The PDK used here is ASAP7 with modified .lib files: the timing, capacitance and power values were changed, while the .lef, .gds and wire RC files are unchanged. All results below are for the modified .lib, and differ from what the original PDK gives.

--- src/rtl/czonotope_loader_if.sv ---
// rtl/czonotope_loader_if.sv - constrained-zonotope bundle (n/ng/nc, c, G, A, b)
// Ports (signals):
//   n, ng, nc : 8-bit dimension, generator count, constraint count
//   c[NMAX]            : centre vector
//   g[NMAX][NGMAX]     : generator matrix, row i, column j
//   a[NCMAX][NGMAX]    : constraint matrix, row i, column j
//   b[NCMAX]           : constraint right-hand side
//   master : driven by the loader; slave : read by downstream ops
interface czonotope_loader_if #(
    parameter int DATA_WIDTH = 32,
    parameter int NMAX       = 2,
    parameter int NGMAX      = 5,
    parameter int NCMAX      = 3
) ();
    logic [7:0]            n;
    logic [7:0]            ng;
    logic [7:0]            nc;
    logic [DATA_WIDTH-1:0] c [NMAX];
    logic [DATA_WIDTH-1:0] g [NMAX][NGMAX];
    logic [DATA_WIDTH-1:0] a [NCMAX][NGMAX];
    logic [DATA_WIDTH-1:0] b [NCMAX];

    modport master (output n, ng, nc, c, g, a, b);
    modport slave  (input  n, ng, nc, c, g, a, b);
endinterface

--- src/rtl/czonotope_loader.sv ---
// rtl/czonotope_loader.sv - unpacks a word stream into a held constrained zonotope
// Ports:
//   clk_i, rstn_i       : clock, synchronous active-low reset
//   s_data_i/s_valid_i  : input stream word and its valid
//   s_ready_o           : loader accepts a word this cycle
//   Z                   : loaded zonotope (master side of czonotope_loader_if)
//   z_valid_o           : Z complete and stable
//   done_o / err_o      : one-cycle pulses for load complete / header rejected
// Stream order: header {nc[23:16], ng[15:8], n[7:0]}, then c, G row-major, A row-major, b.
module czonotope_loader #(
    parameter int DATA_WIDTH = 32,
    parameter int NMAX       = 2,
    parameter int NGMAX      = 5,
    parameter int NCMAX      = 3
) (
    input  logic                  clk_i,
    input  logic                  rstn_i,
    input  logic [DATA_WIDTH-1:0] s_data_i,
    input  logic                  s_valid_i,
    output logic                  s_ready_o,
    czonotope_loader_if.master    Z,
    output logic                  z_valid_o,
    output logic                  done_o,
    output logic                  err_o
);
    typedef enum logic [2:0] {S_IDLE, S_C, S_G, S_A, S_B, S_DONE, S_ERR} state_t;

    state_t     state_q;
    logic [7:0] row_q;
    logic [7:0] col_q;
    logic [7:0] col_lim;
    logic [7:0] row_lim;
    logic       accept;
    logic       col_last;
    logic       row_last;
    logic       hdr_ok;
    logic       clear_all;
    logic [7:0] hdr_n;
    logic [7:0] hdr_ng;
    logic [7:0] hdr_nc;

    assign accept = s_valid_i && s_ready_o;
    assign hdr_n  = s_data_i[7:0];
    assign hdr_ng = s_data_i[15:8];
    assign hdr_nc = s_data_i[23:16];
    assign hdr_ok = (hdr_n  >= 8'd1) && (hdr_n  <= 8'(NMAX))  &&
                    (hdr_ng >= 8'd1) && (hdr_ng <= 8'(NGMAX)) &&
                    (hdr_nc <= 8'(NCMAX));

    // C and B are single rows, so only the column counter walks them.
    always_comb begin
        col_lim = 8'd0;
        case (state_q)
            S_C:      col_lim = Z.n;
            S_G, S_A: col_lim = Z.ng;
            S_B:      col_lim = Z.nc;
            default:  col_lim = 8'd0;
        endcase
    end

    assign row_lim  = (state_q == S_G) ? Z.n : Z.nc;
    assign col_last = (col_q == col_lim - 8'd1);
    assign row_last = (row_q == row_lim - 8'd1);

    // A fresh load starts from an all-zero zonotope so unused entries never hold stale data.
    assign clear_all = !rstn_i || (state_q == S_IDLE && accept && hdr_ok);

    always_ff @(posedge clk_i) begin
        if (!rstn_i) begin
            state_q   <= S_IDLE;
            row_q     <= 8'd0;
            col_q     <= 8'd0;
            s_ready_o <= 1'b1;
            z_valid_o <= 1'b0;
            done_o    <= 1'b0;
            err_o     <= 1'b0;
            Z.n       <= 8'd0;
            Z.ng      <= 8'd0;
            Z.nc      <= 8'd0;
        end else begin
            done_o <= 1'b0;
            err_o  <= 1'b0;
            case (state_q)
                S_IDLE: begin
                    if (accept) begin
                        if (hdr_ok) begin
                            Z.n       <= hdr_n;
                            Z.ng      <= hdr_ng;
                            Z.nc      <= hdr_nc;
                            z_valid_o <= 1'b0;
                            row_q     <= 8'd0;
                            col_q     <= 8'd0;
                            state_q   <= S_C;
                        end else begin
                            err_o     <= 1'b1;
                            s_ready_o <= 1'b0;
                            state_q   <= S_ERR;
                        end
                    end
                end
                S_C: begin
                    if (accept) begin
                        for (int k = 0; k < NMAX; k++)
                            if (8'(k) == col_q) Z.c[k] <= s_data_i;
                        if (col_last) begin
                            col_q   <= 8'd0;
                            state_q <= S_G;
                        end else begin
                            col_q <= col_q + 8'd1;
                        end
                    end
                end
                S_G: begin
                    if (accept) begin
                        for (int i = 0; i < NMAX; i++)
                            for (int j = 0; j < NGMAX; j++)
                                if (8'(i) == row_q && 8'(j) == col_q) Z.g[i][j] <= s_data_i;
                        if (col_last) begin
                            col_q <= 8'd0;
                            if (row_last) begin
                                row_q <= 8'd0;
                                if (Z.nc == 8'd0) begin
                                    done_o    <= 1'b1;
                                    z_valid_o <= 1'b1;
                                    s_ready_o <= 1'b0;
                                    state_q   <= S_DONE;
                                end else begin
                                    state_q <= S_A;
                                end
                            end else begin
                                row_q <= row_q + 8'd1;
                            end
                        end else begin
                            col_q <= col_q + 8'd1;
                        end
                    end
                end
                S_A: begin
                    if (accept) begin
                        for (int i = 0; i < NCMAX; i++)
                            for (int j = 0; j < NGMAX; j++)
                                if (8'(i) == row_q && 8'(j) == col_q) Z.a[i][j] <= s_data_i;
                        if (col_last) begin
                            col_q <= 8'd0;
                            if (row_last) begin
                                row_q   <= 8'd0;
                                state_q <= S_B;
                            end else begin
                                row_q <= row_q + 8'd1;
                            end
                        end else begin
                            col_q <= col_q + 8'd1;
                        end
                    end
                end
                S_B: begin
                    if (accept) begin
                        for (int k = 0; k < NCMAX; k++)
                            if (8'(k) == col_q) Z.b[k] <= s_data_i;
                        if (col_last) begin
                            col_q     <= 8'd0;
                            done_o    <= 1'b1;
                            z_valid_o <= 1'b1;
                            s_ready_o <= 1'b0;
                            state_q   <= S_DONE;
                        end else begin
                            col_q <= col_q + 8'd1;
                        end
                    end
                end
                default: begin
                    // DONE and ERR each hold ready low for exactly one cycle.
                    s_ready_o <= 1'b1;
                    state_q   <= S_IDLE;
                end
            endcase
        end

        if (clear_all) begin
            for (int i = 0; i < NMAX; i++) begin
                Z.c[i] <= '0;
                for (int j = 0; j < NGMAX; j++) Z.g[i][j] <= '0;
            end
            for (int i = 0; i < NCMAX; i++) begin
                Z.b[i] <= '0;
                for (int j = 0; j < NGMAX; j++) Z.a[i][j] <= '0;
            end
        end
    end
endmodule

--- src/flat_wrapper.sv ---
// flat-port wrapper written by rule: the top's interface ports become plain ports
module czonotope_loader_flat 
#(
    parameter int DATA_WIDTH = 32,
    parameter int NMAX       = 2,
    parameter int NGMAX      = 5,
    parameter int NCMAX      = 3
)
  (clk_i, rstn_i, s_data_i, s_valid_i, s_ready_o, z_valid_o, done_o, err_o, Z_n, Z_ng, Z_nc, Z_c, Z_g, Z_a, Z_b);
  czonotope_loader_if #(.DATA_WIDTH(DATA_WIDTH), .NMAX(NMAX), .NGMAX(NGMAX), .NCMAX(NCMAX)) Z_i ();
  input  logic clk_i;
  input  logic rstn_i;
  input  logic [DATA_WIDTH-1:0] s_data_i;
  input  logic s_valid_i;
  output logic s_ready_o;
  output logic z_valid_o;
  output logic done_o;
  output logic err_o;
  output wire logic [$bits(Z_i.n)-1:0] Z_n;
  output wire logic [$bits(Z_i.ng)-1:0] Z_ng;
  output wire logic [$bits(Z_i.nc)-1:0] Z_nc;
  output wire logic [$bits(Z_i.c)-1:0] Z_c;
  output wire logic [$bits(Z_i.g)-1:0] Z_g;
  output wire logic [$bits(Z_i.a)-1:0] Z_a;
  output wire logic [$bits(Z_i.b)-1:0] Z_b;
  assign Z_n = Z_i.n;
  assign Z_ng = Z_i.ng;
  assign Z_nc = Z_i.nc;
  assign Z_c = {>>{Z_i.c}};
  assign Z_g = {>>{Z_i.g}};
  assign Z_a = {>>{Z_i.a}};
  assign Z_b = {>>{Z_i.b}};
  czonotope_loader #(.DATA_WIDTH(DATA_WIDTH), .NMAX(NMAX), .NGMAX(NGMAX), .NCMAX(NCMAX)) u_core (.clk_i(clk_i), .rstn_i(rstn_i), .s_data_i(s_data_i), .s_valid_i(s_valid_i), .s_ready_o(s_ready_o), .Z(Z_i), .z_valid_o(z_valid_o), .done_o(done_o), .err_o(err_o));
endmodule
--- config.mk ---
export PLATFORM = asap7
export DESIGN_NAME = czonotope_loader_flat
export DESIGN_NICKNAME = d
export VERILOG_FILES = /design/src/rtl/czonotope_loader_if.sv /design/src/rtl/czonotope_loader.sv /design/src/flat_wrapper.sv
export SDC_FILE = /design/constraint.sdc
export NUM_CORES = 2
export LEC_CHECK = 0
export ABC_AREA = 1
export BC_NLDM_LIB_FILES = /design/modified/asap7sc7p5t_AO_RVT_FF_nldm_211120.lib /design/modified/asap7sc7p5t_INVBUF_RVT_FF_nldm_220122.lib /design/modified/asap7sc7p5t_OA_RVT_FF_nldm_211120.lib /design/modified/asap7sc7p5t_SIMPLE_RVT_FF_nldm_211120.lib /design/modified/asap7sc7p5t_SEQ_RVT_FF_nldm_220123.lib
export BUFFER_PORTS_ARGS = -buffer_cell BUFx4_ASAP7_75t_R
export CORE_MARGIN = 1.5
export CORE_UTILIZATION = 40
export CORNER = BC
export CTS_CLUSTER_SIZE = 12
export DETAILED_ROUTE_END_ITERATION = 10
export PLACE_DENSITY = 0.66
export SLEW_MARGIN = 0
export SYNTH_ARGS = -nofsm -noshare
export SYNTH_HDL_FRONTEND = slang
export SYNTH_SLANG_ARGS = --single-unit
--- constraint.sdc ---
# times in ps, capacitances in fF
create_clock -name clk_i -period 410 [get_ports clk_i]
set_input_delay 61.5 -clock clk_i [delete_from_list [all_inputs] [get_ports clk_i]]
set_output_delay 61.5 -clock clk_i [all_outputs]
set_load 3 [all_outputs]
--- asap7_excerpts/config.mk ---
# Excerpt of asap7/config.mk
# A value set with ?= is a default, which the design's own settings replace.
export DONT_USE_CELLS          = *x1p*_ASAP7* *xp*_ASAP7*
export DONT_USE_CELLS          += SDF* ICG*
export PLACE_DENSITY ?= 0.60
export MIN_ROUTING_LAYER       ?= M2
export MIN_CLK_ROUTING_LAYER   ?= M4
export MAX_ROUTING_LAYER       ?= M7
--- asap7_excerpts/tech.lef ---
# Excerpt of asap7/lef/asap7_tech_1x_201209.lef
LAYER M2
  TYPE ROUTING ;
  DIRECTION HORIZONTAL ;
  WIDTH 0.018 ;
  PITCH 0.045 0.036 ;
END M2
LAYER M3
  TYPE ROUTING ;
  DIRECTION VERTICAL ;
  PITCH 0.036 ;
  WIDTH 0.018 ;
END M3
LAYER M4
  TYPE ROUTING ;
  DIRECTION HORIZONTAL ;
  PITCH 0.048 ;
  WIDTH 0.024 ;
END M4
LAYER M5
  TYPE ROUTING ;
  DIRECTION VERTICAL ;
  PITCH 0.048 ;
  WIDTH 0.024 ;
END M5
LAYER M6
  TYPE ROUTING ;
  DIRECTION HORIZONTAL ;
  PITCH 0.064 ;
  WIDTH 0.032 ;
END M6
LAYER M7
  TYPE ROUTING ;
  DIRECTION VERTICAL ;
  PITCH 0.064 ;
  WIDTH 0.032 ;
  TYPE ROUTING ;
  DIRECTION VERTICAL ;
END M7
# Excerpt of asap7/lef/asap7sc7p5t_28_R_1x_220121a.lef
SITE asap7sc7p5t
  CLASS CORE ;
  SIZE 0.054 BY 0.270 ;
END asap7sc7p5t
--- asap7_excerpts/setRC.tcl ---
# Excerpt of asap7/setRC.tcl
# kohm/um and fF/um, for estimates until the routed wires are extracted.
set_layer_rc -layer M2 -resistance 4.62311E-02 -capacitance 1.84542E-01
set_layer_rc -layer M3 -resistance 3.63251E-02 -capacitance 1.53955E-01
set_layer_rc -layer M4 -resistance 2.03083E-02 -capacitance 1.89434E-01
set_layer_rc -layer M5 -resistance 1.93005E-02 -capacitance 1.71593E-01
set_layer_rc -layer M6 -resistance 1.18619E-02 -capacitance 1.76146E-01
set_layer_rc -layer M7 -resistance 1.25311E-02 -capacitance 1.47030E-01
set_wire_rc -signal -resistance 3.23151E-02 -capacitance 1.73323E-01
set_wire_rc -clock -resistance 5.13971E-02 -capacitance 1.44549E-01
--- asap7_excerpts/modified/cells.lib ---
/* modified .lib (not the original values) */
/* An excerpt, not the whole library; the values are the modified ones that the flow read. It holds,
   for a selection of cell families, the type with the most total area after synthesis. It also
   covers part of the worst setup path after synthesis. Some of that path's arcs have their delay
   table, with only the index points near the path's slews and loads. Where several tables fit an
   arc's edges, the slowest sets its delay; tables that set no delay on this path are left out.
   Further tables are examples, with their first few index points only. All files have the units and
   conditions of the first. Everything else is left out. */
/* /design/modified/asap7sc7p5t_AO_RVT_FF_nldm_211120.lib (modified) */
library (asap7sc7p5t_AO_RVT_FF_nldm_211120) {
  delay_model : table_lookup;
  capacitive_load_unit (1,ff);
  leakage_power_unit : "1pW";
  time_unit : "1ps";
  voltage_unit : "1V";
  nom_voltage : 0.77;
  lu_table_template (delay_template_7x7_x1) {
    variable_1 : input_net_transition;
    variable_2 : total_output_net_capacitance;
  }
  cell (AO21x1_ASAP7_75t_R) {
    area : 0.08748;
    pin (Y) {
      direction : output;
      function : "(A1 * A2) + (B)";
      timing () {
        related_pin : "A1";
        timing_sense : positive_unate;
        timing_type : combinational;
        cell_fall (delay_template_7x7_x1) {
          index_1 ("5, 10");
          index_2 ("0.72, 1.44");
          values ( \
            "16.3957, 18.9073", \
            "18.112, 20.6221" \
          );
        }
      }
    }
    pin (A1) {
      direction : input;
      capacitance : 0.496006;
    }
    pin (A2) {
      direction : input;
      capacitance : 0.507338;
    }
    pin (B) {
      direction : input;
      capacitance : 0.50757;
    }
  }
  cell (AOI21x1_ASAP7_75t_R) {
    area : 0.11664;
    leakage_power () {
      value : 89.6798;
    }
    pin (Y) {
      direction : output;
      function : "(!A1 * !B) + (!A2 * !B)";
    }
    pin (A1) {
      direction : input;
      capacitance : 0.991832;
    }
    pin (A2) {
      direction : input;
      capacitance : 0.871816;
    }
    pin (B) {
      direction : input;
      capacitance : 0.993296;
    }
  }
}
/* /design/modified/asap7sc7p5t_INVBUF_RVT_FF_nldm_220122.lib (modified) */
library (asap7sc7p5t_INVBUF_RVT_FF_nldm_211120) {
  lu_table_template (delay_template_7x7_x1) {
    variable_1 : input_net_transition;
    variable_2 : total_output_net_capacitance;
  }
  power_lut_template (power_template_7x7_x1) {
    variable_1 : input_transition_time;
    variable_2 : total_output_net_capacitance;
  }
  cell (BUFx2_ASAP7_75t_R) {
    area : 0.0729;
    leakage_power () {
      value : 80.8901;
    }
    pin (Y) {
      direction : output;
      function : "A";
    }
    pin (A) {
      direction : input;
      capacitance : 0.484715;
    }
  }
  cell (BUFx6f_ASAP7_75t_R) {
    area : 0.1458;
    pin (Y) {
      direction : output;
      function : "A";
      timing () {
        related_pin : "A";
        timing_sense : positive_unate;
        timing_type : combinational;
        cell_fall (delay_template_7x7_x1) {
          index_1 ("10, 20");
          index_2 ("2.88, 5.76, 11.52, 23.04");
          values ( \
            "13.4988, 15.1339, 17.9225, 22.8231", \
            "16.605, 18.2655, 21.003, 25.9008" \
          );
        }
      }
    }
    pin (A) {
      direction : input;
      capacitance : 1.11985;
    }
  }
  cell (INVx1_ASAP7_75t_R) {
    area : 0.04374;
    leakage_power () {
      value : 52.8382;
    }
    pin (Y) {
      direction : output;
      function : "!A";
      internal_power () {
        related_pin : "A";
        rise_power (power_template_7x7_x1) {
          index_1 ("5, 10");
          index_2 ("0.72, 1.44");
          values ( \
            "0.152992, 0.157567", \
            "0.147305, 0.150059" \
          );
        }
      }
    }
    pin (A) {
      direction : input;
      capacitance : 0.676879;
    }
  }
  cell (INVx2_ASAP7_75t_R) {
    area : 0.05832;
    pin (Y) {
      direction : output;
      function : "!A";
      timing () {
        related_pin : "A";
        timing_sense : negative_unate;
        timing_type : combinational;
        cell_fall (delay_template_7x7_x1) {
          index_1 ("10, 20");
          index_2 ("1.44, 2.88, 5.76");
          values ( \
            "6.48312, 8.9323, 12.9417", \
            "8.15229, 11.421, 16.4152" \
          );
        }
      }
    }
    pin (A) {
      direction : input;
      capacitance : 1.30725;
    }
  }
}
/* /design/modified/asap7sc7p5t_OA_RVT_FF_nldm_211120.lib (modified) */
library (asap7sc7p5t_OA_RVT_FF_nldm_211120) {
  lu_table_template (delay_template_7x7_x1) {
    variable_1 : input_net_transition;
    variable_2 : total_output_net_capacitance;
  }
  power_lut_template (power_template_7x7_x1) {
    variable_1 : input_transition_time;
    variable_2 : total_output_net_capacitance;
  }
  cell (OA21x2_ASAP7_75t_R) {
    area : 0.10206;
    leakage_power () {
      value : 136.152;
    }
    pin (Y) {
      direction : output;
      function : "(A1 * B) + (A2 * B)";
      timing () {
        related_pin : "A1";
        timing_sense : positive_unate;
        timing_type : combinational;
        cell_rise (delay_template_7x7_x1) {
          index_1 ("5, 10");
          index_2 ("1.44, 2.88, 5.76");
          values ( \
            "20.6719, 24.0166, 29.7458", \
            "22.6035, 25.949, 31.6737" \
          );
        }
      }
      internal_power () {
        related_pin : "B";
        when : "(!A1 * A2)";
        rise_power (power_template_7x7_x1) {
          index_1 ("5, 10, 20");
          index_2 ("1.44, 2.88");
          values ( \
            "0.207834, 0.217452", \
            "0.202186, 0.211166", \
            "0.197634, 0.20406" \
          );
        }
      }
    }
    pin (A1) {
      direction : input;
      capacitance : 0.537971;
    }
    pin (A2) {
      direction : input;
      capacitance : 0.564186;
    }
    pin (B) {
      direction : input;
      capacitance : 0.553599;
    }
  }
}
/* /design/modified/asap7sc7p5t_SIMPLE_RVT_FF_nldm_211120.lib (modified) */
library (asap7sc7p5t_SIMPLE_RVT_FF_nldm_250407) {
  lu_table_template (delay_template_7x7) {
    variable_1 : input_net_transition;
    variable_2 : total_output_net_capacitance;
  }
  cell (AND2x2_ASAP7_75t_R) {
    area : 0.08748;
    pin (Y) {
      direction : output;
      function : "(A * B)";
      timing () {
        related_pin : "A";
        timing_sense : positive_unate;
        timing_type : combinational;
        cell_rise (delay_template_7x7) {
          index_1 ("5, 10, 20, 40");
          index_2 ("1.44, 2.88, 5.76");
          values ( \
            "12.3142, 14.4228, 18.0601", \
            "13.1362, 15.2427, 18.8752", \
            "14.6031, 16.7208, 20.364", \
            "16.7128, 18.8724, 22.5803" \
          );
        }
      }
    }
    pin (A) {
      direction : input;
      capacitance : 0.52594;
    }
    pin (B) {
      direction : input;
      capacitance : 0.53662;
    }
  }
  cell (AND3x1_ASAP7_75t_R) {
    area : 0.08748;
    cell_leakage_power : 91.5649;
    leakage_power () {
      value : 91.5649;
    }
    pin (Y) {
      direction : output;
      function : "(A * B * C)";
    }
    pin (A) {
      direction : input;
      capacitance : 0.607589;
    }
    pin (B) {
      direction : input;
      capacitance : 0.569576;
    }
    pin (C) {
      direction : input;
      capacitance : 0.600238;
    }
  }
  cell (NAND2x1_ASAP7_75t_R) {
    area : 0.08748;
    cell_leakage_power : 136.553;
    leakage_power () {
      value : 136.553;
    }
    pin (Y) {
      direction : output;
      function : "(!A) + (!B)";
      timing () {
        related_pin : "A";
        timing_sense : negative_unate;
        timing_type : combinational;
        cell_rise (delay_template_7x7) {
          index_1 ("5, 10");
          index_2 ("0.72, 1.44");
          values ( \
            "12.0202, 15.1237", \
            "14.5607, 17.6827" \
          );
        }
      }
    }
    pin (A) {
      direction : input;
      capacitance : 1.02503;
    }
    pin (B) {
      direction : input;
      capacitance : 1.02652;
    }
  }
  cell (NOR2x1_ASAP7_75t_R) {
    area : 0.08748;
    cell_leakage_power : 91.2871;
    leakage_power () {
      value : 91.2871;
    }
    pin (Y) {
      direction : output;
      function : "(!A * !B)";
      timing () {
        related_pin : "A";
        timing_sense : negative_unate;
        timing_type : combinational;
        cell_fall (delay_template_7x7) {
          index_1 ("5, 10");
          index_2 ("0.72, 1.44");
          values ( \
            "7.31487, 9.18846", \
            "8.89832, 10.7904" \
          );
        }
      }
    }
    pin (A) {
      direction : input;
      capacitance : 1.27464;
    }
    pin (B) {
      direction : input;
      capacitance : 1.2919;
    }
  }
  cell (OR4x1_ASAP7_75t_R) {
    area : 0.10206;
    cell_leakage_power : 94.2403;
    leakage_power () {
      value : 94.2403;
    }
    pin (Y) {
      direction : output;
      function : "(A) + (B) + (C) + (D)";
      timing () {
        related_pin : "A";
        timing_sense : positive_unate;
        timing_type : combinational;
        cell_rise (delay_template_7x7) {
          index_1 ("5, 10");
          index_2 ("0.72, 1.44");
          values ( \
            "12.9891, 15.671", \
            "14.8451, 17.5302" \
          );
        }
      }
    }
    pin (A) {
      direction : input;
      capacitance : 0.604376;
    }
    pin (B) {
      direction : input;
      capacitance : 0.564553;
    }
    pin (C) {
      direction : input;
      capacitance : 0.563347;
    }
    pin (D) {
      direction : input;
      capacitance : 0.580008;
    }
  }
  cell (XOR2x1_ASAP7_75t_R) {
    area : 0.17496;
    pin (Y) {
      direction : output;
      function : "(A * !B) + (!A * B)";
      timing () {
        related_pin : "A";
        timing_sense : positive_unate;
        timing_type : combinational;
        when : "!B";
        cell_rise (delay_template_7x7) {
          index_1 ("5, 10");
          index_2 ("0.72, 1.44");
          values ( \
            "15.3832, 17.8819", \
            "17.1959, 19.6766" \
          );
        }
      }
    }
    pin (A) {
      direction : input;
      capacitance : 1.53041;
    }
    pin (B) {
      direction : input;
      capacitance : 1.52723;
    }
  }
  cell (XOR2x2_ASAP7_75t_R) {
    area : 0.16038;
    cell_leakage_power : 165.606;
    leakage_power () {
      value : 165.606;
    }
    pin (Y) {
      direction : output;
      function : "(A * !B) + (!A * B)";
    }
    pin (A) {
      direction : input;
      capacitance : 0.896243;
    }
    pin (B) {
      direction : input;
      capacitance : 0.973566;
    }
  }
}
/* /design/modified/asap7sc7p5t_SEQ_RVT_FF_nldm_220123.lib (modified) */
library (asap7sc7p5t_SEQ_RVT_FF_nldm_220123) {
  lu_table_template (delay_template_7x7) {
    variable_1 : input_net_transition;
    variable_2 : total_output_net_capacitance;
  }
  power_lut_template (passive_power_template_7x1) {
    variable_1 : input_transition_time;
  }
  cell (DFFHQNx1_ASAP7_75t_R) {
    area : 0.2916;
    leakage_power () {
      value : 173.303;
    }
    pin (QN) {
      direction : output;
      function : "IQN";
      timing () {
        related_pin : "CLK";
        timing_sense : non_unate;
        timing_type : rising_edge;
        cell_fall (delay_template_7x7) {
          index_1 ("5, 10, 20");
          index_2 ("0.72, 1.44, 2.88");
          values ( \
            "31.8988, 35.4311, 41.1498", \
            "33.4085, 36.9439, 42.664", \
            "36.0964, 39.6328, 45.3469" \
          );
        }
      }
    }
    pin (CLK) {
      direction : input;
      capacitance : 0.51679;
      internal_power () {
        when : "(!D * !QN)";
        fall_power (passive_power_template_7x1) {
          index_1 ("5, 10");
          values ( \
            "0.810231, 0.803691" \
          );
        }
      }
    }
    pin (D) {
      direction : input;
      capacitance : 0.615136;
    }
    ff (IQN,IQNN) {
      clocked_on : "CLK";
      next_state : "!D";
    }
  }
}
# results with the modified .lib
---- Cells and area after synthesis, for the excerpt's cell types ----
instances and area
  library cell                   number  area of all instances (um2)
  DFFHQNx1                       1,007   293.641
  OA21x2                         1,403   143.190
  INVx1                          1,297   56.731
  BUFx2                          619     45.125
  AND3x1                         286     25.019
  AND2x2                         219     19.158
  NOR2x1                         203     17.758
  AOI21x1                        33      3.849
  XOR2x2                         11      1.764
  AO21x1                         16      1.400
  XOR2x1                         5       0.875
  NAND2x1                        7       0.612
  BUFx6f                         4       0.583
  OR4x1                          3       0.306
  INVx2                          4       0.233
  types not in the excerpt (19)  260     30.837
  total                          5,377   641.083

---- Worst setup path after synthesis, arc by arc ----
No wires, ideal clock.
start of the path
  kind .................................... register to register
  clock arrival at the launching flip-flop .. 0.0 ps
arc by arc
  library cell  arc        transitions   input transition (ps)  load (fF)  cell delay (ps)
  DFFHQNx1      CLK -> QN  rise -> fall  0.0                    2.35       37.5
  INVx2         A -> Y     fall -> rise  21.8                   2.78       13.2
  AND3x1        A -> Y     rise -> rise  15.8                   1.12       17.0
  BUFx6f        A -> Y     rise -> rise  9.9                    5.41       14.3
  AND2x2        A -> Y     rise -> rise  8.9                    0.68       11.8
  INVx1         A -> Y     rise -> fall  5.8                    0.54       5.1
  AND2x2        B -> Y     fall -> fall  5.4                    0.90       11.1
  XOR2x2        A -> Y     fall -> rise  5.1                    2.75       31.1
  INVx1         A -> Y     rise -> fall  15.5                   0.99       8.9
  AOI21x1       A1 -> Y    fall -> rise  10.4                   0.53       8.6
  AND2x2        A -> Y     rise -> rise  11.0                   1.23       13.0
  NOR2x1        A -> Y     rise -> fall  6.7                    0.68       7.7
  INVx1         A -> Y     fall -> rise  10.0                   1.22       9.4
  AND3x2        A -> Y     rise -> rise  11.8                   4.18       22.4
  INVx2         A -> Y     rise -> fall  15.6                   1.10       6.7
  AO21x1        A1 -> Y    fall -> fall  7.6                    1.12       18.7
  BUFx6f        A -> Y     fall -> fall  11.2                   8.58       16.9
  INVx4         A -> Y     fall -> rise  10.8                   5.53       10.1
  AND2x4        A -> Y     rise -> rise  12.8                   1.53       12.1
  XOR2x1        A -> Y     rise -> rise  5.5                    0.53       14.9
  AND2x2        A -> Y     rise -> rise  13.6                   0.62       12.5
end of the path
  data arrival time ....................... 303.1 ps
  data required time ...................... 395.2 ps
  slack ................................... 92.1 ps

# results with the modified .lib
==> impl_results.md <==
- Worst Setup Start Kind: flop
- NumNets Final: 6,037
- Fin Setup TNS: 0 ps
- Req. time, crit path: 487 ps
- Outcome: complete, no violations
- Num ports: 1,023
- Sequential Area: 294 um^2
- DIE AREA: 1850 um^2
- CTS H-Tree Depth: 3
- ANT nets after route: 0
- Final WL: 22,000 um
- Via density per instance: 7.68
- Synthesis-stage register bit count: 1,007
- Critical path arrival: 442 ps
- Cts hold-fix bufs: 0
- Yosys warnings: 1
- Maxcap violations: 0
- Hold Vio Cnt, Final: 0
- Top FF cell, synth: DFFHQNx1
- DRT iter0 DRCs: 953
- Area of the multi-input gates: 244 um^2
- Vias in the first global route: 41,087
- HP Class: input pin to flop
- IO Port Bufs: 1,022
- Fill count: 7,879
- HPWL after DPL: 15,100 um
- Syn_nets: 5,412
- Critical path endpoint category: flop
- Period utilization: 89.2%
- GRT overflow: 0
- Worst-Margin Slew: 182 ps
- GPL Wtd Cong: 0.586
- RSZ-0062 raised after global routing: false
- Final Critical Period: 366 ps
- Post-CTS Setup Inserts: 0
- Starting density of the core: 40.4%
- Wire per inst: 3.45 um
- CTS buffer count: 93
- CTS resizes: 0
- Area grow syn2layout: 17.8%
- Clock transition at path regs: 11 ps
- Top cells by area, synth: DFFHQNx1, OA21x2, INVx1
- Global-route wire length before repair: 29,800 um
- Mapped Avg Cell Area: 0.119 um^2
- Synth cell types: 34
- Synthesized instance count: 5,377
- Syn Std Cell Area: 641 um^2
- F_max: 2730 MHz
- Setup violators final: 0
- Setup Skew: 9.34 ps
- Routed vias: 48,994
- CTS Root Cell: BUFx8
- Final Max Slew Viols: 0
- Total global-route track usage: 13.6%
- Share of layout cells above drive strength 1: 51.7%
- TritonCTS clock tree: built
- Pin count of the biggest net entering global routing: 86
- R2r setup slk: 44 ps
- Post-synth top area cell: DFFHQNx1
- Core footprint: 1590 um^2
- Lkg Pwr: 658 nW
- Relative slew slack: 43.1%
- Routed M2 length: 8150 um
- Die Y: 43.0 um
- Hold slack: 15.5 ps
- CP Max Fanout: 13
- Power Density: 10,500 nW/um^2
- Antenna fix cells: 0
- Die X: 43.0 um
- Clk Latency, worst-skew pair: 84 ps
- Yosys top cell area share: 45.8%
- Post-synthesis async set-or-reset flop share: 0%
- Sequential element share of the synthesized area: 45.8%
- Longest Clk Path Bufs: 3
- Clock sink count: 1,007
- FP Rows: 147
- CP Class: flop to flop
- M4 wire len: 2910 um
- M3 wire length: 10,000 um
- Detailed Routing Iterations Pass 1: 4
- Post-route DRC: 0
- Maximum VDD drop: 3.97 mV
==> layout make-up <==
cell class,instances,share of cell area [%]
flip-flops and latches,1007,38.9
repair buffers,1155,15.6
inverters,1303,7.57
multi-input cells,2442,32.3
clock buffers,95,3.83
well taps,368,1.42
clock inverters,6,0.363
==> metal layers <==
metal  GRT usage, %  up-vias  share of wire (%)
M1                -    17676                  -
M2             31.0    26850                 37
M3             26.4     3689                 46
M4             5.92      773                 13
M5             3.28        6                4.0
M6                0        0              0.014
M7                0        -                  0
==> metrics by stage <==
| stage | instances | util [%] | power (W) | area, um^2 | worst slack [ps] |
|---|---|---|---|---|---|
| finish | 6376 | 47.5 | 0.00792 | 755 | 44.2 |
| global route | 6376 | 47.5 | 0.00807 | 755 | 32.6 |
| CTS | 6376 | 47.5 | 0.00792 | 755 | 48.3 |
| detailed placement | 6275 | 45.6 | 0.00515 | 723 | 33.4 |
| global placement | 6275 | 45.6 | 0.00514 | 723 | 36.4 |
| floorplan | 5377 | - | 0.00498 | 641 | 92.1 |
==> cells by family after synthesis <==
kind of cell | synth area share [%]
flops | 45.8
buf+inv | 16.1
compound gates | 27.1
simple gates | 10.6
xor+xnor | 0.412
==> placed cells by master, fill, tap and decap left out, types with 3 or more instances in the layout <==
master	instances
AND3x2	6
AND5x1	7
AO21x1	16
OR4x1	3
XOR2x2	11
NOR2x2	5
CKINVDCx20	3
BUFx3	102
NOR3x1	3
NAND2x1	7
BUFx4	1023
AND4x1	18
AOI21x1	33
BUFx6f	31
DFFHQNx1	1007
NOR2x1	202
INVx1	1297
OA211x2	193
OAI21x1	13
INVx2	4
AND2x2	219
BUFx8	9
AND3x1	284
BUFx16f	85
OA21x2	1403
XOR2x1	5
==> power by group <==
part / internal, W / switching, W / total [W]
clock network: 0.00142 / 0.00146 / 0.00288
logic: 0.000256 / 0.000518 / 0.000775
registers: 0.00422 / 0.0000376 / 0.00426
==> path summary, 6_finish.rpt <==
| path | startpoint | end | cells past startpoint |
|---|---|---|---|
| max | u_core.state_q[2]$_SDFFE_PN0P_ | u_core.row_q[2]$_SDFFE_PN0P_ | 17 |
| min | s_valid_i | u_core.err_o$_SDFF_PN0_ | 3 |
| min reg2reg | u_core.s_ready_o$_SDFFE_PN1P_ | u_core.s_ready_o$_SDFFE_PN1P_ | 1 |
| max reg2reg | u_core.state_q[2]$_SDFFE_PN0P_ | u_core.row_q[2]$_SDFFE_PN0P_ | 17 |
==> flip-flops by register name, indices dropped and copies added, names as in the netlist <==
register          cells
u_core.Z.a          480
u_core.Z.b           96
u_core.Z.c           64
u_core.Z.g          320
u_core.Z.n            8
u_core.Z.nc           8
u_core.Z.ng           8
u_core.col_q          8
u_core.done_o         1
u_core.err_o          1
u_core.row_q          8
u_core.s_ready_o      1
u_core.state_q        3
u_core.z_valid_o      1
==> Yosys cell counts, drive strengths merged, types with 2 or more instances <==
| cell | number |
|---|---|
| AND2 | 221 |
| AND4 | 19 |
| BUF | 625 |
| AOI22 | 2 |
| AO21 | 17 |
| DFFHQN | 1007 |
| OAI21 | 13 |
| AOI211 | 2 |
| XOR2 | 16 |
| NOR2 | 207 |
| NOR3 | 3 |
| NAND2 | 7 |
| OA21 | 1403 |
| INV | 1303 |
| AND3 | 292 |
| OR4 | 3 |
| OA211 | 193 |
| AND5 | 7 |
| AOI21 | 33 |
==> critical path, stage by stage (launching register included) <==
cell and delay [ps]:
DFFHQNx1 54, INVx2 19, AND3x2 35, AOI21x1 11
AND2x2 15, XOR2x2 32, INVx1 10, AOI21x1 9
AND2x2 13, NOR2x1 8, INVx1 10, AND3x2 24
INVx2 7, AO21x1 41, INVx4 21, AND2x4 14
XOR2x1 16, AND2x2 13
(Power assumes the default switching activity.)
